`src/rtl/dac_serial_rx.sv`:
```
// Serial DAC front end: assembles MSB-first frames from en/sdi bursts and
// moves the 12-bit code into the DAC output register on a good soc.
// Malformed frames (short, overrun, bad header) raise a sticky frame_err
// that the next good frame clears.
module dac_serial_rx #(
  parameter int FRAME_BITS = 16,
  parameter int DATA_BITS  = 12,
  parameter int BURST_BITS = 8,
  parameter int CHECK_HDR  = 1
) (
  input  logic                                 clk,
  input  logic                                 rst_n,
  input  logic                                 en,
  input  logic                                 sdi,
  input  logic                                 soc,
  output logic [DATA_BITS-1:0]                 dac_code,
  output logic                                 dac_update,
  output logic                                 burst_done,
  output logic                                 frame_err,
  output logic [$clog2(FRAME_BITS+1)-1:0]      bit_cnt
);

  localparam int CNT_W    = $clog2(FRAME_BITS + 1);
  localparam int HDR_BITS = FRAME_BITS - DATA_BITS;

  localparam logic [CNT_W-1:0] FRAME_CNT = CNT_W'(FRAME_BITS);
  localparam logic [CNT_W-1:0] BURST_CNT = CNT_W'(BURST_BITS);
  localparam logic [CNT_W-1:0] CNT_ONE   = CNT_W'(1);

  typedef enum logic [2:0] {
    S_IDLE,    // no bits of a frame captured yet
    S_SHIFT,   // capturing, gaps between bursts allowed
    S_FULL,    // all frame bits in, waiting for soc
    S_UPDATE,  // one cycle: commit code to the DAC register
    S_ERR      // one cycle: flag the error and drop the frame
  } state_e;

  state_e                  state_q,      state_d;
  logic [FRAME_BITS-1:0]   shift_q,      shift_d;
  logic [CNT_W-1:0]        bit_cnt_q,    bit_cnt_d;
  logic [DATA_BITS-1:0]    dac_code_q,   dac_code_d;
  logic                    frame_err_q,  frame_err_d;
  logic                    burst_done_q, burst_done_d;
  logic                    upd_seen_q,   upd_seen_d;
  logic                    dac_update_q, dac_update_d;

  // Header passes when checking is disabled or all header bits are zero.
  function automatic logic hdr_ok(input logic [HDR_BITS-1:0] hdr);
    if (CHECK_HDR == 0) return 1'b1;
    return (hdr == '0);
  endfunction

  // A bit is only taken while a frame is being assembled and not yet full;
  // en in FULL, UPDATE or ERR never reaches the shift register.
  logic                  shift_accept;
  logic [FRAME_BITS-1:0] shift_next;
  logic [CNT_W-1:0]      cnt_next;

  // Candidate shift/count values if this cycle captures a bit.
  always_comb begin
    shift_accept = en && (bit_cnt_q < FRAME_CNT) &&
                   ((state_q == S_IDLE) || (state_q == S_SHIFT));
    shift_next   = {shift_q[FRAME_BITS-2:0], sdi};
    cnt_next     = bit_cnt_q + CNT_ONE;
  end

  // Next-state and datapath decode for the frame FSM.
  always_comb begin
    // NOTE: every variable gets a default before the case so no path leaves it unassigned (no latch).
    state_d      = state_q;
    shift_d      = shift_q;
    bit_cnt_d    = bit_cnt_q;
    dac_code_d   = dac_code_q;
    frame_err_d  = frame_err_q;
    burst_done_d = 1'b0;
    upd_seen_d   = (state_q == S_UPDATE);
    dac_update_d = upd_seen_q;

    if (shift_accept) begin
      shift_d      = shift_next;
      bit_cnt_d    = cnt_next;
      burst_done_d = ((cnt_next % BURST_CNT) == '0);
    end

    case (state_q)
      S_IDLE: begin
        // soc with nothing captured is the controller's idle tick: ignore it.
        if (en) state_d = S_SHIFT;
      end

      S_SHIFT: begin
        if (soc) begin
          // A bit arriving alongside soc is taken first, so soc on the
          // last bit still judges a complete frame.
          if (shift_accept && (cnt_next == FRAME_CNT) &&
              hdr_ok(shift_next[FRAME_BITS-1:DATA_BITS]))
            state_d = S_UPDATE;
          else
            state_d = S_ERR;
        end else if (shift_accept && (cnt_next == FRAME_CNT)) begin
          state_d = S_FULL;
        end
      end

      S_FULL: begin
        // Overrun beats soc when both arrive together.
        if (en)
          state_d = S_ERR;
        else if (soc)
          state_d = hdr_ok(shift_q[FRAME_BITS-1:DATA_BITS]) ? S_UPDATE : S_ERR;
      end

      S_UPDATE: begin
        dac_code_d  = shift_q[DATA_BITS-1:0];
        frame_err_d = 1'b0;
        bit_cnt_d   = '0;
        state_d     = S_IDLE;
      end

      S_ERR: begin
        frame_err_d = 1'b1;
        bit_cnt_d   = '0;
        shift_d     = '0;
        state_d     = S_IDLE;
      end

      default: state_d = S_IDLE;
    endcase
  end

  // State and datapath registers; reset discards any partial frame.
  always_ff @(posedge clk or negedge rst_n) begin
    // NOTE: registers use non-blocking assignments so every flop samples pre-edge values.
    if (!rst_n) begin
      state_q      <= S_IDLE;
      shift_q      <= '0;
      bit_cnt_q    <= '0;
      dac_code_q   <= '0;
      frame_err_q  <= 1'b0;
      burst_done_q <= 1'b0;
      upd_seen_q   <= 1'b0;
      dac_update_q <= 1'b0;
    end else begin
      state_q      <= state_d;
      shift_q      <= shift_d;
      bit_cnt_q    <= bit_cnt_d;
      dac_code_q   <= dac_code_d;
      frame_err_q  <= frame_err_d;
      burst_done_q <= burst_done_d;
      upd_seen_q   <= upd_seen_d;
      dac_update_q <= dac_update_d;
    end
  end

  assign dac_code   = dac_code_q;
  assign dac_update = dac_update_q;
  assign burst_done = burst_done_q;
  assign frame_err  = frame_err_q;
  assign bit_cnt    = bit_cnt_q;

endmodule

```
`config.mk`:
```
export PLATFORM = ihp-sg13g2
export DESIGN_NAME = dac_serial_rx
export DESIGN_NICKNAME = d
export VERILOG_FILES = /design/src/rtl/dac_serial_rx.sv
export SDC_FILE = /design/constraint.sdc
export NUM_CORES = 1
export LEC_CHECK = 0
export BUFFER_PORTS_ARGS = -buffer_cell sg13g2_buf_2
export CAP_MARGIN = 20
export CORE_ASPECT_RATIO = 0.7
export CORE_MARGIN = 24
export CORE_UTILIZATION = 55
export CTS_BUF_LIST = sg13g2_buf_4 sg13g2_buf_8
export CTS_CLUSTER_SIZE = 4
export DETAILED_ROUTE_END_ITERATION = 12
export PLACE_DENSITY_LB_ADDON = 0.12
export SKIP_CTS_REPAIR_TIMING = 1
export SYNTH_ARGS = -nofsm -noshare
export SYNTH_HDL_FRONTEND = slang
export SYNTH_SLANG_ARGS = --single-unit
```
`constraint.sdc`:
```
create_clock -name clk -period 1.2 [get_ports clk]
set_input_delay 0.24 -clock clk [delete_from_list [all_inputs] [get_ports clk]]
set_output_delay 0.24 -clock clk [all_outputs]
set_load 0.02 [all_outputs]
```
`ihp-sg13g2_excerpts/config.mk`:
```
# Some lines of ihp-sg13g2/config.mk
# A value set with ?= is a default, which the design's own settings replace.
export DONT_USE_CELLS += \
sg13g2_lgcp_1 \
sg13g2_sighold \
sg13g2_slgcp_1 \
sg13g2_dfrbp_2
export MIN_ROUTING_LAYER    ?= Metal2
export MAX_ROUTING_LAYER    ?= Metal5
```
`ihp-sg13g2_excerpts/tech.lef`:
```
# Some lines of ihp-sg13g2/lef/sg13g2_tech.lef
LAYER Metal1
  TYPE ROUTING ;
  DIRECTION HORIZONTAL ;
  PITCH 0.42 ;
  WIDTH 0.16 ;
END Metal1
LAYER Metal2
  TYPE ROUTING ;
  DIRECTION VERTICAL ;
  PITCH 0.48 ;
  WIDTH 0.20 ;
END Metal2
LAYER Metal3
  TYPE ROUTING ;
  DIRECTION HORIZONTAL ;
  PITCH 0.42 ;
  WIDTH 0.20 ;
END Metal3
LAYER Metal4
  TYPE ROUTING ;
  DIRECTION VERTICAL ;
  PITCH 0.48 ;
  WIDTH 0.20 ;
END Metal4
LAYER Metal5
  TYPE ROUTING ;
  DIRECTION HORIZONTAL ;
  PITCH 0.42 ;
  WIDTH 0.20 ;
END Metal5
# Some lines of ihp-sg13g2/lef/sg13g2_stdcell.lef
SITE CoreSite
  CLASS CORE ;
  SIZE 0.48 BY 3.78 ;
END CoreSite
```
`ihp-sg13g2_excerpts/setRC.tcl`:
```
# Some lines of ihp-sg13g2/setRC.tcl
# Resistance in kohm and capacitance in pF, per um of wire. Final timing uses extracted values instead.
set_layer_rc -layer Metal2 -resistance 2.53519E-03 -capacitance 1.69121E-04
set_layer_rc -layer Metal3 -resistance 1.54329E-03 -capacitance 1.82832E-04
set_layer_rc -layer Metal4 -resistance 6.31424E-04 -capacitance 1.66454E-04
set_layer_rc -layer Metal5 -resistance 6.84051E-04 -capacitance 8.57431E-05
set_wire_rc -signal -resistance 2.07259E-03 -capacitance 1.73072E-04
set_wire_rc -clock -resistance 2.48603E-03 -capacitance 1.44812E-04
```
`ihp-sg13g2_excerpts/cells.lib`:
```
/* An excerpt, not the whole library; the values are those that the flow read. Cells: for some kinds
   of gate, the type with the most instances after synthesis (run 1). It also covers part of the
   worst setup path after synthesis (run 1). Some of that path's arcs have their delay table, in
   full. Of an arc's conditions, only those that set its delay on the path are kept. Other cells,
   attributes and tables are omitted. */
/* ihp-sg13g2/lib/sg13g2_stdcell_typ_1p20V_25C.lib */
library (sg13g2_stdcell_typ_1p20V_25C) {
  delay_model : table_lookup;
  capacitive_load_unit (1,pf);
  leakage_power_unit : "1pW";
  time_unit : "1ns";
  voltage_unit : "1V";
  nom_temperature : 25;
  nom_voltage : 1.2;
  operating_conditions (sg13g2_stdcell_typ_1p20V_25C) {
    process : 1;
    temperature : 25;
    voltage : 1.2;
  }
  lu_table_template (TIMING_DELAY_7x7ds1) {
    variable_1 : input_net_transition;
    variable_2 : total_output_net_capacitance;
  }
  cell (sg13g2_a221oi_1) {
    area : 14.5152;
    pin (Y) {
      direction : "output";
      function : "!((A1*A2)+(B1*B2)+C1)";
      timing () {
        related_pin : "B2";
        timing_sense : negative_unate;
        timing_type : combinational;
        when : "(A1 * !A2 * B1 * !C1)";
        cell_rise (TIMING_DELAY_7x7ds1) {
          index_1 ("0.0186, 0.0966, 0.174, 0.3294, 0.6408, 1.263, 2.5074");
          index_2 ("0.001, 0.0234, 0.039, 0.0648, 0.108, 0.18, 0.3");
          values ( \
            "0.107336, 0.3069, 0.444153, 0.670791, 1.05023, 1.68157, 2.73412", \
            "0.136267, 0.33759, 0.475176, 0.70241, 1.08132, 1.71433, 2.76564", \
            "0.157489, 0.364341, 0.502094, 0.729024, 1.10886, 1.74051, 2.79396", \
            "0.190059, 0.415989, 0.55627, 0.784059, 1.16386, 1.79589, 2.8489", \
            "0.23475, 0.5061, 0.657984, 0.894278, 1.27707, 1.90975, 2.9628", \
            "0.292029, 0.639331, 0.81966, 1.08393, 1.48967, 2.13348, 3.18669", \
            "0.375875, 0.83052, 1.06028, 1.38107, 1.84952, 2.54799, 3.6347" \
          );
        }
      }
    }
    pin (A1) {
      direction : "input";
      capacitance : 0.00296655;
      rise_capacitance : 0.00294125;
      fall_capacitance : 0.00299185;
    }
    pin (A2) {
      direction : "input";
      capacitance : 0.00300247;
      rise_capacitance : 0.00305076;
      fall_capacitance : 0.00295419;
    }
    pin (B1) {
      direction : "input";
      capacitance : 0.00292453;
      rise_capacitance : 0.00291621;
      fall_capacitance : 0.00293285;
    }
    pin (B2) {
      direction : "input";
      capacitance : 0.00302059;
      rise_capacitance : 0.00308525;
      fall_capacitance : 0.00295594;
    }
    pin (C1) {
      direction : "input";
      capacitance : 0.0028559;
      rise_capacitance : 0.00293337;
      fall_capacitance : 0.00277843;
    }
  }
  cell (sg13g2_dfrbpq_1) {
    area : 48.9888;
    cell_leakage_power : 510.516;
    pin (Q) {
      direction : "output";
      function : "IQ";
    }
    pin (CLK) {
      direction : "input";
      capacitance : 0.00276968;
      rise_capacitance : 0.00296935;
      fall_capacitance : 0.00253673;
    }
    pin (D) {
      direction : "input";
      capacitance : 0.00141962;
      rise_capacitance : 0.00140953;
      fall_capacitance : 0.00142972;
    }
    pin (RESET_B) {
      direction : "input";
      capacitance : 0.00508666;
      rise_capacitance : 0.00509659;
      fall_capacitance : 0.00507838;
    }
    ff (IQ,IQN) {
      clear : "RESET_B'";
      clocked_on : "CLK";
      next_state : "D";
    }
  }
  cell (sg13g2_inv_1) {
    area : 5.4432;
    cell_leakage_power : 63.0032;
    pin (Y) {
      direction : "output";
      function : "!(A)";
    }
    pin (A) {
      direction : "input";
      capacitance : 0.00286745;
      rise_capacitance : 0.0029192;
      fall_capacitance : 0.00281571;
    }
  }
  cell (sg13g2_nand2_1) {
    area : 7.2576;
    cell_leakage_power : 81.2456;
    pin (Y) {
      direction : "output";
      function : "!(A*B)";
    }
    pin (A) {
      direction : "input";
      capacitance : 0.00288593;
      rise_capacitance : 0.00292764;
      fall_capacitance : 0.00284422;
    }
    pin (B) {
      direction : "input";
      capacitance : 0.00297812;
      rise_capacitance : 0.00309603;
      fall_capacitance : 0.0028602;
    }
  }
  cell (sg13g2_nor4_2) {
    area : 21.7728;
    pin (Y) {
      direction : "output";
      function : "!(A+B+C+D)";
      timing () {
        related_pin : "A";
        timing_sense : negative_unate;
        timing_type : combinational;
        cell_rise (TIMING_DELAY_7x7ds1) {
          index_1 ("0.0186, 0.0966, 0.174, 0.3294, 0.6408, 1.263, 2.5074");
          index_2 ("0.001, 0.0468, 0.078, 0.1296, 0.216, 0.36, 0.6");
          values ( \
            "0.111204, 0.386114, 0.570494, 0.875226, 1.38517, 2.23498, 3.65122", \
            "0.13666, 0.41212, 0.597162, 0.9026, 1.41326, 2.26325, 3.67965", \
            "0.153314, 0.431654, 0.616906, 0.92241, 1.43355, 2.28362, 3.69974", \
            "0.175937, 0.465974, 0.651832, 0.95763, 1.47227, 2.31937, 3.73643", \
            "0.202236, 0.523651, 0.715443, 1.02435, 1.53574, 2.3867, 3.80406", \
            "0.226634, 0.61119, 0.819002, 1.14323, 1.66535, 2.51877, 3.93516", \
            "0.251214, 0.738489, 0.981652, 1.3404, 1.89618, 2.77534, 4.20275" \
          );
        }
      }
    }
    pin (A) {
      direction : "input";
      capacitance : 0.00575888;
      rise_capacitance : 0.00569235;
      fall_capacitance : 0.0058254;
    }
    pin (B) {
      direction : "input";
      capacitance : 0.00571716;
      rise_capacitance : 0.00569981;
      fall_capacitance : 0.0057345;
    }
    pin (C) {
      direction : "input";
      capacitance : 0.00567206;
      rise_capacitance : 0.00570015;
      fall_capacitance : 0.00564397;
    }
    pin (D) {
      direction : "input";
      capacitance : 0.00553397;
      rise_capacitance : 0.00571868;
      fall_capacitance : 0.00534926;
    }
  }
  cell (sg13g2_o21ai_1) {
    area : 9.072;
    cell_leakage_power : 126.64;
    pin (Y) {
      direction : "output";
      function : "!((A1+A2)*B1)";
    }
    pin (A1) {
      direction : "input";
      capacitance : 0.00337155;
      rise_capacitance : 0.00346418;
      fall_capacitance : 0.00327892;
    }
    pin (A2) {
      direction : "input";
      capacitance : 0.0033406;
      rise_capacitance : 0.00352754;
      fall_capacitance : 0.00315366;
    }
    pin (B1) {
      direction : "input";
      capacitance : 0.00320963;
      rise_capacitance : 0.00329962;
      fall_capacitance : 0.00311964;
    }
  }
}
```
Yosys cells after proc, flatten, opt, wreduce, memory -nomap -nowiden

Cells that the tools add are included.

Reduce and logical (&&, ||, !) cells: 14
Eq/ne operators: 8
Magnitude comparators: 1
Add/sub/neg operators: 1
Mux-type cells: 14

Operators by type and width:

| kind                  | count |
|---|---|
| $mux W16              | 2 |
| $mux W3               | 7 |
| $mux W5               | 2 |
| $pmux W3 S3           | 1 |
| $logic_not A4 Y1      | 2 |
| $eq A3 B2 Y1 const B  | 2 |
| $reduce_bool A2 Y1    | 3 |
| $add A5 B1 Y5 const B | 1 |
| $eq A5 B5 Y1 const B  | 1 |
| $logic_not A5 Y1      | 1 |
| $lt A5 B5 Y1 const B  | 1 |
| $logic_and A1 B1 Y1   | 4 |
| $eq A3 B1 Y1 const B  | 1 |
| $eq A3 B3 Y1 const B  | 1 |
| $logic_not A3 Y1      | 1 |
| $ne A3 B2 Y1 const B  | 1 |
| $ne A3 B3 Y1 const B  | 1 |
| $reduce_and A3 Y1     | 1 |
| $ne A2 B2 Y1 const B  | 1 |
| $pmux W1 S2           | 1 |
| $reduce_or A2 Y1      | 1 |
| $logic_or A1 B1 Y1    | 1 |
| $mux W1               | 1 |

Input bits: 5
Word-level logic and storage cells: 46
Bits in registers: 40
Output and inout port bits: 20

Logic depth before layout (Yosys ltp)

Gate-level depths: netlist (run 1).

Depth after elaboration: 8
Gate-level depth with buffers: 6
Mapped depth without buffers: 4

Worst setup path after synthesis (run 1)

Ideal clock, no wire load.

Path type: register to register
From: reg state_q[1]
To: reg state_q[1]
Buffers on the path: 1
Slack: 296 ps
Period minus slack after synthesis: 904 ps
Required time: 1,061 ps
Library setup time: 139 ps
Data arrival time: 765 ps
Stages on the path, launching flop included: 6
Path through: dfrbpq_1 > or2_1 > buf_8 > nor4_2 > a22oi_1 > a221oi_1

Cells in the longest elaborated chain, start to end: 8
Elaborated cells between the ends (all ways): 14
Those cells by class: eq/ne (5); mux (3); reduce/logical (6)

RTL lines:

| element                                                 | line    | source |
|---|---|---|
| from (decl)                                             | 38      | `state_e state_q, state_d;` |
| from (signal assigned)                                  | 144     | `state_q <= state_d;` |
| $eq A3 B1 Y1 / $logic_not A3 Y1 (equally long branches) | 62, 85  |  |
| $logic_or A1 B1 Y1                                      | 62      | `((state_q == S_IDLE) \|\| (state_q == S_SHIFT));` |
| $logic_and A1 B1 Y1                                     | 61      | `shift_accept = en && (bit_cnt_q < FRAME_CNT) &&` |
| $logic_and A1 B1 Y1                                     | 95, 100 |  |
| $logic_and A1 B1 Y1                                     | 95      | `if (shift_accept && (cnt_next == FRAME_CNT) &&` |
| $mux W3                                                 | 95      |  |
| $mux W3                                                 | 92      | `if (soc) begin` |
| $pmux W3 S3                                             | 85      | `case (state_q)` |

Parallel ways exist; a longest one is shown, timed or not.
A chain may end at the register's enable or synchronous reset.

Worst setup path after layout (run 1)

From: reg state_q[1]
To: reg state_q[0]

Same word-level chain as after synthesis.

Cells and area after synthesis (run 1), for the excerpt's cell types

Instances and area:

| library cell     | count | area of all instances (um^2) |
|---|---|---|
| dfrbpq_1         | 40    | 1,959.6 |
| nand2_1          | 32    | 232.2 |
| o21ai_1          | 18    | 163.3 |
| inv_1            | 15    | 81.6 |
| nor4_2           | 2     | 43.5 |
| a221oi_1         | 1     | 14.5 |
| other types (27) | 62    | 694.8 |
| all cells        | 170   | 3,189.6 |

Cell delays on the worst setup path before layout (run 1)

Ideal clock, no wire load.

Path type: register to register
Clock arrival at the launching flip-flop: 0.0000 ns

Arc by arc:

| library cell | pins     | edge in and out | slew at the input (ns) | fanout | output load (pF) | arc delay (ns) |
|---|---|---|---|---|---|---|
| dfrbpq_1     | CLK to Q | rise to fall    | 0.0000                 | 8      | 0.0238           | 0.2010 |
| or2_1        | B to X   | fall to fall    | 0.0799                 | 1      | 0.0084           | 0.1328 |
| buf_8        | A to X   | fall to fall    | 0.0445                 | 10     | 0.0400           | 0.0892 |
| nor4_2       | A to Y   | fall to rise    | 0.0312                 | 1      | 0.0031           | 0.1278 |
| a22oi_1      | B2 to Y  | rise to fall    | 0.0922                 | 2      | 0.0060           | 0.0827 |
| a221oi_1     | B2 to Y  | fall to rise    | 0.0745                 | 1      | 0.0014           | 0.1318 |

Data arrival time: 0.7653 ns
Required time: 1.0614 ns
Slack: 0.2961 ns

==> results of run 1 <==
[power by group]
group          switching [mW]  internal (mW)  total, mW
Combinational           0.678          0.475       1.15
Sequential              0.207           2.45       2.65
Clock                   0.274          0.274      0.548
[flip-flops by register name, summed over array words and instances, names as in the netlist]
signal and count:
frame_err 1, dac_update_d 1, dac_update 1, burst_done 1, shift_q 16, bit_cnt 5
state_q 3, dac_code 12
[per-stage QoR]
stage	hold WS [ns]	area (µm²)
global placement	0.189	3460
finish	0.194	3590
floorplan	0.184	3190
CTS	0.186	3590
global route	0.180	3590
detailed placement	0.190	3460
[logic make-up after synthesis]
kind of cell / after synthesis / share of synthesized area, %
muxes: 4 / 2.28
DFF: 40 / 61.4
buffers and inverters: 21 / 5.29
and+or+nand+nor: 69 / 19.9
xor gates and xnor gates: 3 / 1.37
AOI/OAI and AO/OA: 33 / 9.78
[layer usage]
layer | global-route usage (%) | routed length, µm | share of wire [%] | vias up
Metal3 | 7.80 | 2300 | 45 | 18
Metal5 | 0 | 0 | 0 | -
Metal1 | - | - | - | 684
Metal2 | 12.7 | 2790 | 54 | 571
Metal4 | 0 | 69 | 1.3 | 0
[layout by cell type, fill, tap and decap left out]
cell and count:
buf_1 11, or2_2 2, or3_1 1, nor3_2 2, nor2b_1 1, dfrbpq_1 40, nor3_1 4, o21ai_1 18
or2_1 1, nor4_2 2, a21oi_1 11, inv_1 15, nand3_1 2, buf_2 27, buf_4 11, nor2_1 7
or3_2 1, a221oi_1 1, and2_1 1, mux2_1 4, a22oi_1 2, nand2b_2 1, nor4_1 1, nor2_2 1
nand2_2 3, nand2_1 32, xnor2_1 3, nand4_1 2, and3_1 1, nand2b_1 3, a21o_1 1, nand3b_1 1
[final timing paths]
check                              from     endpoint  cells past startpoint
hold reg to reg            dac_update_d   dac_update                      0
setup / recovery             state_q[1]   state_q[0]                      5
min in group asynchronous         rst_n  shift_q[14]                      2
hold / removal                      sdi   shift_q[0]                      3
max in group asynchronous         rst_n   bit_cnt[1]                      2
setup reg to reg             state_q[1]   state_q[0]                      5
[critical path, cell delays in order (launching register included)]
cell      delay, ns
dfrbpq_1       0.25
or2_1          0.22
buf_1          0.14
or3_2          0.21
a22oi_1        0.09
a21oi_1        0.08
[final cells by class]
| class | instances | area [µm²] |
|---|---|---|
| clock buffers | 9 | 131 |
| fillers | 296 | 1900 |
| inverters | 15 | 81.6 |
| multi-input cells | 109 | 1060 |
| flip-flops and latches | 40 | 1960 |
| repair buffers | 40 | 354 |
==> run metrics, run 1 <==
status finished, final reports clean; drt pass-1 iters 4; row count 16; average wire per standard cell 24.2 µm; VDD IR-drop max 0.00866 V; Syn Area/Cell 18.8 µm²; largest net degree at the start of global routing 9; fraction of layout cells with a size suffix above 1 23.5%; synthesized area 3190 µm²; Max Buffers Root-to-Sink 2; Clock Skew 0.00668 ns; setup violators final 0; crit end category register; Setup TNS 0 ns; CP max FO 8; Final GP Congestion 0.500; Crit path arrival time 1.22 ns; cts bufs inserted 9; drt drc 0; Synth Instances 170; Worst Setup Slack, final 0.0719 ns; unrepaired setup endpoints after global routing no; CTS root buf buf_4; WP data required 1.29 ns; non-filler cells in the finished layout 213; antenna cells 0; number of global-route vias before repair 1356; Pwr Total 4.35 mW; global route overflow 0; CP Class reg2reg; via count 1273; Cell variety after synth 33; Die X 139 µm; initial DRC count 54; P&R area growth vs syn 12.5%; CTS tree built; final slew viol count 0; Pleak 134 nW; first-pass GRT wire length 8550 µm; Tap Cells 0; Worst-path clk slew 0.04 ns; initial core utilization 58.1%; port buffer count 24; Max H-tree Level 3; worst-skew pair later-pin latency 0.23 ns; Synth area leaders dfrbpq_1 61%, nand2_1 7.3%, o21ai_1 5.1%; Main synth FF type dfrbpq_1; antenna violations before repair 0; core box area 5490 µm²; Max-cap violations 0; clk sinks 40; post-DP HPWL 4020 µm; fin nets 220; cell with the most instances after synthesis dfrbpq_1; Commonest cells post-synth 40 x dfrbpq_1, 32 x nand2_1, 18 x o21ai_1; dpl cells 204; Hold WC Path Type in2reg; Core Util, Final 65.4%; Final Hold Fails 0; Die Height 112 µm; R2R setup slack 0.07 ns; Period minus WS final 1.13 ns; sequential area share after synthesis 61.4%; Synth top area share 61.4%; Yosys reg bits 40; Worst setup SP type register; dpl ws 0.101 ns; Synth Warn # 1; Worst Tran Pin Value 0.363 ns; io pins 25; period utilisation layout 94.0%; Via density 5.98; cell taking the most area after synthesis dfrbpq_1; Mapped Nets 175; GRT Overall Usage 4.97%; DRT Wirelength 5160 µm; Fmax 886 MHz; DIE AREA 15500 µm²; max-fanout violation count 0; antenna-violating nets left 0; Worst slew margin 85.5%; PwrDens 1210 nW/µm²
Note: power is estimated with default switching activity, not from simulation.
==> run 2: changes to the inputs <==
- ABC_AREA: unset -> 1
==> run metrics, run 2 <==
Worst Tran Pin Value 0.239 ns (was 0.363 ns); P&R area growth vs syn 13.8% (was 12.5%); Mapped Nets 188 (was 175); sequential area share after synthesis 63.3% (was 61.4%); GRT Overall Usage 5.03% (was 4.97%); Hold WC Path Type in2reg (unchanged); CP max FO 8 (unchanged); average wire per standard cell 22.1 µm (was 24.2 µm); commonest non-fill, non-tap cell in the layout dfrbpq_1 (unchanged); DRT Wirelength 5030 µm (was 5160 µm); setup violators final 0 (unchanged); Via density 5.78 (was 5.98); final slew viol count 0 (unchanged); Synth top area share 63.3% (was 61.4%); CTS tree built (unchanged); global route overflow 0 (unchanged); Critical Path Sink shift_q[14] (was state_q[0]); sequential share of power 59.7% (was 60.9%); Worst Reg-to-Reg Cells 7 (was 5); Cell variety after synth 19 (was 33); Synth area leaders dfrbpq_1 63%, nand2_1 7.3%, nor2_1 5.4% (was dfrbpq_1 61%, nand2_1 7.3%, o21ai_1 5.1%); Worst setup SP type register (unchanged); CP Class reg2reg (unchanged); Max Buffers Root-to-Sink 2 (unchanged); period utilisation layout 89.0% (was 94.0%); number of global-route vias before repair 1373 (was 1356); Tap Cells 0 (unchanged); unrepaired setup endpoints after global routing no (unchanged); Commonest cells post-synth 40 x dfrbpq_1, 31 x nand2_1, 26 x inv_1 (was 40 x dfrbpq_1, 32 x nand2_1, 18 x o21ai_1); CP max stage cell dfrbpq_1 (unchanged); initial core utilization 61.1% (was 58.1%); synthesized area 3100 µm² (was 3190 µm²); antenna-violating nets left 0 (unchanged); Die X 138 µm (was 139 µm); reg-to-reg endpoint shift_q[14] (was state_q[0]); io pins 25 (unchanged); PwrDens 1320 nW/µm² (was 1210 nW/µm²); Final GP Congestion 0.479 (was 0.500); antenna violations before repair 0 (unchanged); Pwr Total 4.66 mW (was 4.35 mW); VDD IR-drop max 0.0107 V (was 0.00866 V); Worst-path clk slew 0.04 ns (about the same); WP data required 1.28 ns (was 1.29 ns); cell with the most instances after synthesis dfrbpq_1 (unchanged); crit end category register (unchanged); clk sinks 40 (unchanged); Main synth FF type dfrbpq_1 (unchanged); commonest non-fill, non-tap cells in the layout 40 x dfrbpq_1, 31 x nand2_1, 26 x inv_1 (was 40 x dfrbpq_1, 32 x nand2_1, 27 x buf_2); Crit path arrival time 1.15 ns (was 1.22 ns); fraction of layout cells with a size suffix above 1 18.9% (was 23.5%); antenna cells 0 (unchanged); core box area 5060 µm² (was 5490 µm²); cell taking the most area after synthesis dfrbpq_1 (unchanged); Yosys reg bits 40 (unchanged); Biggest register shift_q (unchanged); CP max stage delay 0.23 ns (was 0.25 ns); Sw Ratio 27.9% (was 26.6%); max-fanout violation count 0 (unchanged); Setup TNS 0 ns (unchanged); worst-skew pair later-pin latency 0.22 ns (was 0.23 ns); Worst slew margin 90.5% (was 85.5%); combinational power share 28.6% (was 26.5%); first-pass GRT wire length 8520 µm (was 8550 µm); Int Pwr 3.36 mW (was 3.19 mW); Syn Area/Cell 16.9 µm² (was 18.8 µm²); max reg flops 16 (unchanged); Fmax 936 MHz (was 886 MHz); Clock Skew 0.00292 ns (was 0.00668 ns); drt drc 0 (unchanged); Pleak 114 nW (was 134 nW); cts bufs inserted 9 (unchanged); row count 15 (was 16); Max H-tree Level 3 (unchanged); hold depth 3 (unchanged); Period minus WS final 1.07 ns (was 1.13 ns); via count 1317 (was 1273); Switch Pwr 1.30 mW (was 1.16 mW); post-DP HPWL 4010 µm (was 4020 µm); Die Height 111 µm (was 112 µm); crit-path cells nor2_2, nand2_2, inv_2, nor2_1, buf_1, nand2_1, o21ai_1 (was or2_1, buf_1, or3_2, a22oi_1, a21oi_1); port buffer count 24 (unchanged); largest net degree at the start of global routing 9 (unchanged); drt pass-1 iters 4 (unchanged); Crit. Startpoint state_q[2] (was state_q[1]); DIE AREA 15200 µm² (was 15500 µm²); R2R setup slack 0.13 ns (was 0.07 ns); fin nets 235 (was 220); RR Startpoint state_q[2] (was state_q[1]); Max-cap violations 0 (unchanged); Synth Instances 183 (was 170); initial DRC count 93 (was 54); Final Hold Fails 0 (unchanged); Synth Warn # 1 (unchanged); CTS root buf buf_4 (unchanged); Clock Power Share 11.7% (was 12.6%); status finished, final reports clean (unchanged)
-- run 2: changes by cell type after synthesis, sizes merged, moves of 3 or more --
| cell | change |
|---|---|
| nor3 | -3 |
| inv | +14 |
| nand3 | +4 |
| xnor2 | -3 |
| mux2 | -3 |
| nor4 | -3 |
| nor2 | +18 |
| or2 | -3 |
| a21oi | +6 |
-- run 2: worst min-delay path by stage --
stage	start	to	slack [ns]
after floorplan	dac_update_d	dac_update	0.18
after global placement	dac_update_d	dac_update	0.18
after detailed placement	dac_update_d	dac_update	0.19
after CTS	sdi	shift_q[0]	0.18
after global routing	sdi	shift_q[0]	0.18
final	sdi	shift_q[0]	0.19
-- run 2: through the flow --
stage / util (%) / cells / hold slack [ns] / area [µm²] / setup slack (ns)
final: 69.6 / 228 / 0.188 / 3520 / 0.132
after global routing: 69.6 / 228 / 0.182 / 3520 / 0.00389
after CTS: 69.6 / 228 / 0.181 / 3520 / 0.123
after detailed placement: 67.0 / 219 / 0.188 / 3390 / 0.0800
after global placement: 67.0 / 219 / 0.185 / 3390 / 0.136
after floorplan: - / 183 / 0.184 / 3100 / 0.274
-- run 2: critical path, delay by kind of cell, from the launching register on --
family	cells	cell delay, ns
AOI/OAI and AO/OA	1	0.06
buffers and inverters	2	0.25
DFF	1	0.23
and+or+nand+nor	4	0.38
-- run 2: cell families after synthesis --
kind of cell	after synthesis	share of synthesized area, %
and+or+nand+nor	74	19.1
DFF	40	63.3
AOI/OAI and AO/OA	35	10.6
buffers and inverters	33	6.45
muxes	1	0.586
-- run 2: metal layers --
| layer | wire (µm) | vias up | global-route usage [%] |
|---|---|---|---|
| Metal1 | - | 705 | - |
| Metal4 | 147 | 0 | 0 |
| Metal5 | 0 | - | 0 |
| Metal2 | 2660 | 585 | 12.8 |
| Metal3 | 2220 | 27 | 7.93 |
-- run 2: final cells by class --
cell class / count / area, µm²
inverter: 29 / 163
fill: 245 / 1540
clock buffer: 9 / 131
sequential: 40 / 1960
multi-input combinational: 110 / 936
timing repair buffer: 40 / 334
-- run 2: power by group through the flow --
stage	Combinational, mW	Clock (mW)	Sequential [mW]
after floorplan	0.717	0	2.94
after global placement	1.32	0	2.80
after detailed placement	1.35	0	2.81
after CTS	1.37	0.556	2.79
after global routing	1.53	0.608	2.83
final	1.34	0.545	2.78
==> run 3: changes to the inputs <==
- MAX_ROUTING_LAYER: unset -> Metal4
==> run metrics, run 3 (synthesis gave the netlist of run 2 again) <==
unrepaired setup endpoints after global routing no (unchanged); global route overflow 0 (unchanged); Worst Tran Pin Value 0.240 ns (was 0.239 ns); Final GP Congestion 0.589 (was 0.479); Crit path arrival time 1.14 ns (was 1.15 ns); WP data required 1.28 ns (about the same); Worst slew margin 90.4% (was 90.5%); antenna violations before repair 0 (unchanged); Max Buffers Root-to-Sink 2 (unchanged); VDD IR-drop max 0.0106 V (was 0.0107 V); dpl cells 219 (unchanged); antenna-violating nets left 0 (unchanged); CTS tree built (unchanged); antenna cells 0 (unchanged); average wire per standard cell 22.0 µm (was 22.1 µm); Metal4 wire length 126 µm (was 147 µm); initial DRC count 70 (was 93); DIE AREA 15200 µm² (unchanged); Final Hold Fails 0 (unchanged); cts bufs inserted 9 (unchanged); Biggest register shift_q (unchanged); via count 1314 (was 1317); DR top layer Metal4 (unchanged); Pleak 114 nW (about the same); port buffer count 24 (unchanged); DRT Wirelength 5020 µm (was 5030 µm); fraction of layout cells with a size suffix above 1 19.3% (was 18.9%); core box area 5060 µm² (unchanged); commonest non-fill, non-tap cells in the layout 40 x dfrbpq_1, 31 x nand2_1, 26 x inv_1 (unchanged); Die X 138 µm (unchanged); hold_ws 0.192 ns (was 0.188 ns); final slew viol count 0 (unchanged); Period minus WS final 1.05 ns (was 1.07 ns); max-fanout violation count 0 (unchanged); final instance area 3530 µm² (was 3520 µm²); Worst setup SP type register (unchanged); commonest non-fill, non-tap cell in the layout dfrbpq_1 (unchanged); post-DP HPWL 4010 µm (unchanged); worst-skew pair later-pin latency 0.22 ns (about the same); Setup TNS 0 ns (unchanged); Clock Skew 0.00401 ns (was 0.00292 ns); WL Metal3 2220 µm (unchanged); P&R area growth vs syn 13.9% (was 13.8%); CP max FO 8 (unchanged); period utilisation layout 87.7% (was 89.0%); Tap Cells 0 (unchanged); max reg flops 16 (unchanged); Fmax 951 MHz (was 936 MHz); Pwr Total 4.67 mW (was 4.66 mW); GRT Overall Usage 7.05% (was 5.03%); fin nets 235 (unchanged); row count 15 (unchanged); status finished, final reports clean (unchanged); Hold WC Path Type in2reg (unchanged); number of global-route vias before repair 1377 (was 1373); clk sinks 40 (unchanged); Die Height 111 µm (unchanged); io pins 25 (unchanged); drt drc 0 (unchanged); first-pass GRT wire length 8570 µm (was 8520 µm); CP Class reg2reg (unchanged); Max-cap violations 0 (unchanged); largest net degree at the start of global routing 9 (unchanged); Worst-path clk slew 0.04 ns (about the same); crit end category register (unchanged); Via density 5.76 (was 5.78); Max H-tree Level 3 (unchanged); DP Area 3390 µm² (unchanged); non-filler cells in the finished layout 228 (unchanged); wire length on Metal2 2670 µm (was 2660 µm); PwrDens 1320 nW/µm² (about the same); CTS root buf buf_4 (unchanged); setup violators final 0 (unchanged); initial core utilization 61.1% (unchanged); drt pass-1 iters 4 (unchanged)
==> run 3: changes by cell type in the layout (fill, tap and decap cells not counted) <==
cell,change
buf_1,-1
buf_2,+1
==> run 3: area by class of cell <==
| cell class | count | area (µm²) |
|---|---|---|
| sequential | 40 | 1960 |
| fill | 244 | 1540 |
| multi-input combinational | 110 | 936 |
| timing repair buffer | 40 | 336 |
| inverter | 29 | 163 |
| clock buffer | 9 | 131 |
==> run 3: worst paths after layout <==
check	startpoint	endpoint	slack (ns)	cells after the start
setup / recovery	state_q[2]	shift_q[13]	0.15	5
hold / removal	sdi	shift_q[0]	0.19	3
setup reg to reg	state_q[2]	shift_q[13]	0.15	5
hold reg to reg	dac_update_d	dac_update	0.20	0
max in group asynchronous	rst_n	dac_code[5]	0.64	2
min in group asynchronous	rst_n	shift_q[8]	0.25	1
==> run 3: power by group <==
| part | switching, mW | internal [mW] | total, mW |
|---|---|---|---|
| Combinational | 0.846 | 0.495 | 1.34 |
| Sequential | 0.188 | 2.60 | 2.78 |
| Clock | 0.268 | 0.274 | 0.542 |
| Total | 1.30 | 3.37 | 4.67 |
==> run 3: through the flow <==
stage                     utilization, %  setup slack [ns]
after floorplan                        -             0.274
after global placement              67.0             0.136
after detailed placement            67.0            0.0800
after CTS                           69.6             0.123
after global routing                69.6            0.0342
final                               69.6             0.148
==> run 3: per-layer routing <==
metal	vias up	track usage, %
Metal1	707	-
Metal5	-	-
Metal4	0	0
Metal2	582	13.0
Metal3	25	7.86
==> run 3: worst max-delay path, stage by stage (launching register included) <==
cell and delay (ns):
dfrbpq_1 0.22, nor2_2 0.11, nand2_2 0.14, buf_1 0.15, buf_1 0.17, o21ai_1 0.13
